==> config.mk <==
export PLATFORM = asap7
export DESIGN_NAME = lsu_ctrl
export DESIGN_NICKNAME = d
export VERILOG_FILES = /design/src/rtl/lsu_pkg.sv /design/src/rtl/lsu_addr_chk.sv /design/src/rtl/lsu_ctrl.sv
export SDC_FILE = /design/constraint.sdc
export NUM_CORES = 1
export LEC_CHECK = 0
export ABC_AREA = 1
export BUFFER_PORTS_ARGS = -buffer_cell BUFx2_ASAP7_75t_R
export CAP_MARGIN = 20
export CORE_MARGIN = 2
export CORE_UTILIZATION = 35
export CORNER = BC
export CTS_BUF_LIST = BUFx8_ASAP7_75t_R
export DETAILED_ROUTE_END_ITERATION = 6
export PLACE_DENSITY = 0.58
export SETUP_SLACK_MARGIN = 15.0
export SLEW_MARGIN = 20
export SYNTH_ARGS = -nofsm -noshare
export SYNTH_HDL_FRONTEND = slang
export SYNTH_SLANG_ARGS = --single-unit
==> constraint.sdc <==
# times in ps, capacitances in fF
create_clock -name clk -period 320 [get_ports clk]
set_input_delay 32 -clock clk [delete_from_list [all_inputs] [get_ports clk]]
set_output_delay 32 -clock clk [all_outputs]
set_load 5 [all_outputs]
==> src/rtl/lsu_pkg.sv <==
// Shared types and constants for the LSU load/store sequencer.
package lsu_pkg;

  typedef enum logic [2:0] {
    IDLE = 3'd0,
    ACC0 = 3'd1,
    ACC1 = 3'd2,
    LAST = 3'd3,
    RESP = 3'd4
  } state_e;

  localparam logic SZ_BYTE = 1'b0;
  localparam logic SZ_HALF = 1'b1;

  localparam int LSU_RAM_SIZE = 32768;

endpackage

==> src/rtl/lsu_addr_chk.sv <==
// Combinational range check for a byte or halfword request.
// A halfword is rejected if either of its two bytes falls outside the RAM,
// with the high-byte address wrapping modulo 2^AW.
module lsu_addr_chk
  import lsu_pkg::*;
#(
  parameter int AW       = 16,
  parameter int RAM_SIZE = LSU_RAM_SIZE
) (
  input  logic [AW-1:0] addr,
  input  logic          size,
  output logic          err
);

  localparam logic [AW:0] LIMIT = (AW+1)'(RAM_SIZE);

  logic [AW-1:0] addr_hi;

  // Flag the low byte, and the high byte for halfwords.
  always_comb begin
    addr_hi = addr + 1'b1;
    err     = ({1'b0, addr} >= LIMIT);
    if ((size == SZ_HALF) && ({1'b0, addr_hi} >= LIMIT)) err = 1'b1;
  end

endmodule

==> src/rtl/lsu_ctrl.sv <==
// Load/store sequencer in front of the byte-wide LSU data RAM.
// Splits halfwords into two little-endian byte accesses, collects read data
// and returns one response per request.
// Build option LSU_SIGN_EXT_EN adds req_signed for sign-extended byte loads.
module lsu_ctrl
  import lsu_pkg::*;
#(
  parameter int AW       = 16,
  parameter int RAM_SIZE = LSU_RAM_SIZE
) (
  input  logic          clk,
  input  logic          rst,
  input  logic          req_valid,
  output logic          req_ready,
  input  logic          req_we,
  input  logic          req_size,
  input  logic [AW-1:0] req_addr,
  input  logic [15:0]   req_wdata,
`ifdef LSU_SIGN_EXT_EN
  input  logic          req_signed,
`endif
  output logic          rsp_valid,
  input  logic          rsp_ready,
  output logic [15:0]   rsp_rdata,
  output logic          rsp_err,
  output logic [7:0]    ram_d,
  output logic [AW-1:0] ram_a,
  output logic          ram_re,
  output logic          ram_we,
  input  logic [7:0]    ram_q
);

  state_e        state_q, state_d;
  logic          we_q, we_d;
  logic          size_q, size_d;
  logic          sgn_q, sgn_d;
  logic [AW-1:0] addr_q, addr_d;
  logic [15:0]   wdata_q, wdata_d;
  logic [15:0]   rdata_q, rdata_d;
  logic          err_q, err_d;
  logic          rsp_valid_q, rsp_valid_d;
  logic          req_err, req_sgn, accept;

  lsu_addr_chk #(.AW(AW), .RAM_SIZE(RAM_SIZE)) u_chk (
    .addr (req_addr),
    .size (req_size),
    .err  (req_err)
  );

`ifdef LSU_SIGN_EXT_EN
  assign req_sgn = req_signed;
`else
  assign req_sgn = 1'b0;
`endif

  assign req_ready = (state_q == IDLE) && !rst;
  assign accept    = req_valid && req_ready;
  assign rsp_valid = rsp_valid_q;
  assign rsp_rdata = rdata_q;
  assign rsp_err   = err_q;

  // Sequencer next-state: latch request, walk byte accesses, hold response.
  always_comb begin
    state_d     = state_q;
    we_d        = we_q;
    size_d      = size_q;
    sgn_d       = sgn_q;
    addr_d      = addr_q;
    wdata_d     = wdata_q;
    rdata_d     = rdata_q;
    err_d       = err_q;
    rsp_valid_d = rsp_valid_q;
    case (state_q)
      IDLE: if (accept) begin
        we_d    = req_we;
        size_d  = req_size;
        sgn_d   = req_sgn;
        addr_d  = req_addr;
        wdata_d = req_wdata;
        rdata_d = 16'h0000;
        err_d   = req_err;
        if (req_err) begin
          state_d     = RESP;
          rsp_valid_d = 1'b1;
        end else begin
          state_d = ACC0;
        end
      end
      ACC0: begin
        if (size_q == SZ_HALF) state_d = ACC1;
        else if (!we_q)        state_d = LAST;
        else begin
          state_d     = RESP;
          rsp_valid_d = 1'b1;
        end
      end
      ACC1: begin
        if (!we_q) begin
          rdata_d[7:0] = ram_q;
          state_d      = LAST;
        end else begin
          state_d     = RESP;
          rsp_valid_d = 1'b1;
        end
      end
      LAST: begin
        if (size_q == SZ_HALF) rdata_d[15:8] = ram_q;
        else rdata_d = {(sgn_q && ram_q[7]) ? 8'hFF : 8'h00, ram_q};
        state_d     = RESP;
        rsp_valid_d = 1'b1;
      end
      RESP: if (rsp_ready) begin
        state_d     = IDLE;
        rsp_valid_d = 1'b0;
      end
      default: state_d = IDLE;
    endcase
  end

  // RAM drive: active only in the two access states, silenced during reset.
  always_comb begin
    ram_a  = '0;
    ram_d  = 8'h00;
    ram_re = 1'b0;
    ram_we = 1'b0;
    if (!rst) begin
      case (state_q)
        ACC0: begin
          ram_a  = addr_q;
          ram_d  = wdata_q[7:0];
          ram_re = !we_q;
          ram_we = we_q;
        end
        ACC1: begin
          ram_a  = addr_q + 1'b1;
          ram_d  = wdata_q[15:8];
          ram_re = !we_q;
          ram_we = we_q;
        end
        default: ;
      endcase
    end
  end

  // State and response registers.
  always_ff @(posedge clk) begin
    if (rst) begin
      state_q     <= IDLE;
      we_q        <= 1'b0;
      size_q      <= SZ_BYTE;
      sgn_q       <= 1'b0;
      addr_q      <= '0;
      wdata_q     <= 16'h0000;
      rdata_q     <= 16'h0000;
      err_q       <= 1'b0;
      rsp_valid_q <= 1'b0;
    end else begin
      state_q     <= state_d;
      we_q        <= we_d;
      size_q      <= size_d;
      sgn_q       <= sgn_d;
      addr_q      <= addr_d;
      wdata_q     <= wdata_d;
      rdata_q     <= rdata_d;
      err_q       <= err_d;
      rsp_valid_q <= rsp_valid_d;
    end
  end

endmodule

==> flow_summary.toml <==
[cts]
cts_sinks = 55
clk_pin_slew_worst_paths_ps = 16
clock_latency_ps = 39
ctsHtreeMaxLevel = 2
root_buffer = "BUFx8"
ctsHoldBuffers = 0
cts_buffer_depth = 2
cts_buffers = 5
cts_tree = "done"

[yosys]
yosys_most_used_dff = "DFFHQNx1"
synth_compound_area_frac = 0.239
yosys_warnings = 1
ys_ff_latch = 55
synth_async_sr_flop_share = 0
yosys.area_share.simple = 0.333
synth_area_leader_cell = "DFFHQNx1"
syn-num-nets = 460
synth_fa_ha_area_frac = 0
synth_top_area_share = 0.336
synth.most_common_cell = "AND3x1"
yosys-top-cells-area = "DFFHQNx1, AND3x1, AO21x1"
synth_area_sq_um = 47.8
synth_xor_area_frac = 0.00336
ys_types = 31
synth_comb_area_leader = "simple AND/OR/NAND/NOR gates"
synth_common_cells = "AND3x1, DFFHQNx1, AO21x1"
synth.avg_cell_area_sq_um = 0.115
ys_seq_area_frac = 0.336
synth_cells = 414

[power]
ir_drop_v = 0.00396
switching_power_uw = 288
p_per_area_nw_per_um2 = 13600
pwr-share-comb = 0.341
p_leak_uw = 0.0359
clock_power_share = 0.232
cell_internal_pwr_uw = 485
swShare = 0.373
seq_power_share = 0.427

[sta]
setup_tns_ps = 0
clock.fmax_ghz = 3.49
fin_hold_ws_ps = 7.36
min_period_ps = 286
grt_setup_unrepaired = "false"
drv_slew = 0
worst_pin_slew_ps = 130
hold_viol = 0
slew_headroom = 0.593
fin_crit_sh = 0.895
setup_violations = 0
fin_worst_skew_ps = 2.26
fin_ws_ps = 33.5

[critical_path]
critical-path-max-stage-delay_ps = 54
crit_type = "flip-flop to output pin"
path_cells = "INVx2 -> AND3x2 -> INVx2 -> AOI21x1 -> OAI21x1 -> AOI21x1 -> BUFx2"
critPathBufInv = 3
cp_slowest_cell = "DFFHQNx1"
ff2ff_setup_slack_ps = 77
worstPathArrival_ps = 254
required_ps = 288
crit_family = "buffers and inverters"
path_max_fanout = 14
end_kind = "output pin"
worstSetupStartpointType = "flip-flop"

[cells_and_area]
fin_nets = 539
fillers = 738
n_antenna_cell = 0
area_growth_pct = 19.2
layout-drive-gt1-share = 0.287
final_util = 0.432
fin_area_sq_um = 56.9

[routing]
drc = 0
vias_per_cell = 6.46
drt_iter0_markers = 87
dr.pass1.iters = 3
ant_nets = 0
routed_wl_mm = 1.19
vias = 3731
wl_per_cell_um = 2.05

[placed_design]
placed_cell_area_sq_um = 55.2
numPortBuffers = 90
place_congestion = 0.565
place_ws_ps = 56.0
hpwl_um = 945

[grt]
grt-ovfl-total = 0
grt_pass1_vias = 3416
grt_pass1_wl_mm = 1.82
grt_usage = 0.0578
grt_max_degree = 45

[hold_path]
min_path_type = "input port to flip-flop"

[floorplan]
core_area_sq_um = 132
die-height_um = 15.7
die_area_sq_um = 246
die_x_um = 15.7
start_util = 0.363
floorplan.rows = 42
ios = 91

[job]
cap_viol_max_count = 0

[outcome]
status = "finished, final reports clean"
-- worst register-to-register path, stage delays in order (launching register included) --
cell      delay [ps]
DFFHQNx2          49
BUFx3             18
AND2x4            15
NAND2x2           13
NOR2x1            17
NAND2x2           55
INVx1             46
OA21x2            28
-- placed cells by master (no fill, tap or decap), drive strengths merged --
cell type	count
AND2	6
AND3	67
AO21	52
AO31	1
AO32	9
AOI21	21
AOI211	2
AOI22	1
AOI221	1
BUF	103
CKINVDC	1
DFFHQN	55
INV	50
NAND2	44
NAND3	2
NOR2	48
OA21	14
OA22	1
OAI21	6
OAI22	1
OR2	2
OR4	6
XOR2	1
-- power groups by stage --
| stage | clock network [uW] | registers, uW | logic, uW |
|---|---|---|---|
| 6_report | 180 | 330 | 264 |
| 5_1_grt | 188 | 332 | 277 |
| 4_1_cts | 183 | 332 | 261 |
| 3_5_place_dp | 0 | 341 | 260 |
| 3_3_place_gp | 0 | 341 | 258 |
| 2_1_floorplan | 0 | 338 | 226 |
-- layout make-up --
cell class                 count  area, sq um  area share
clock buffer                   5        0.875      0.0154
timing repair buffer          98         7.26       0.128
tap                           84         2.45      0.0430
multi-input combinational    285         27.5       0.483
sequential                    55         16.1       0.282
inverter                      48         2.25      0.0394
clock inverter                 3        0.554     0.00973
-- layer usage --
| layer | GRT usage | routed length (um) | part of all wire |
|---|---|---|---|
| M2 | 0.138 | 506 | 0.43 |
| M3 | 0.101 | 505 | 0.43 |
| M4 | 0.0269 | 128 | 0.11 |
| M5 | 0.0172 | 46 | 0.039 |
| M6 | 0 | 0 | 0 |
| M7 | 0 | 0 | 0 |
-- path summary, 6_finish.rpt --
path	start	to	cells after the start
min reg2reg	rsp_rdata[1]$_SDFFE_PP0P_	rsp_rdata[1]$_SDFFE_PP0P_	3
min	req_addr[15]	addr_q[15]$_SDFFE_PP0P_	2
max reg2reg	state_q[0]$_SDFFE_PP0P_	addr_q[3]$_SDFFE_PP0P_	7
max	state_q[1]$_SDFFE_PP0P_	ram_a[15]	7
-- metrics by stage --
| step | total power [uW] | std cells |
|---|---|---|
| 6_report | 774 | 578 |
| 5_1_grt | 797 | 578 |
| 4_1_cts | 775 | 575 |
| 3_5_place_dp | 601 | 567 |
| 3_3_place_gp | 599 | 567 |
| 2_1_floorplan | 564 | 414 |
-- state kept, by name, summed over array words and instances, names as in the netlist --
register / count
addr_q: 16
rsp_err: 1
rsp_rdata: 16
rsp_valid: 1
size_q: 1
state_q: 3
wdata_q: 16
we_q: 1
-- logic make-up (layout without fill, tap and decap cells) --
kind of cell,count (synthesis),count (layout)
and+or+nand+nor,175,175
buffers and inverters,74,154
xor gates and xnor gates,1,1
DFF,55,55
AOI/OAI and AO/OA,109,109
-- repair_timing --
action	4_1_cts	5_1_grt
setup buffers	0	3
resized for setup	2	0
setup endpoints to repair	3	1
hold endpoints to repair	0	0
(Power assumes the default switching activity.)
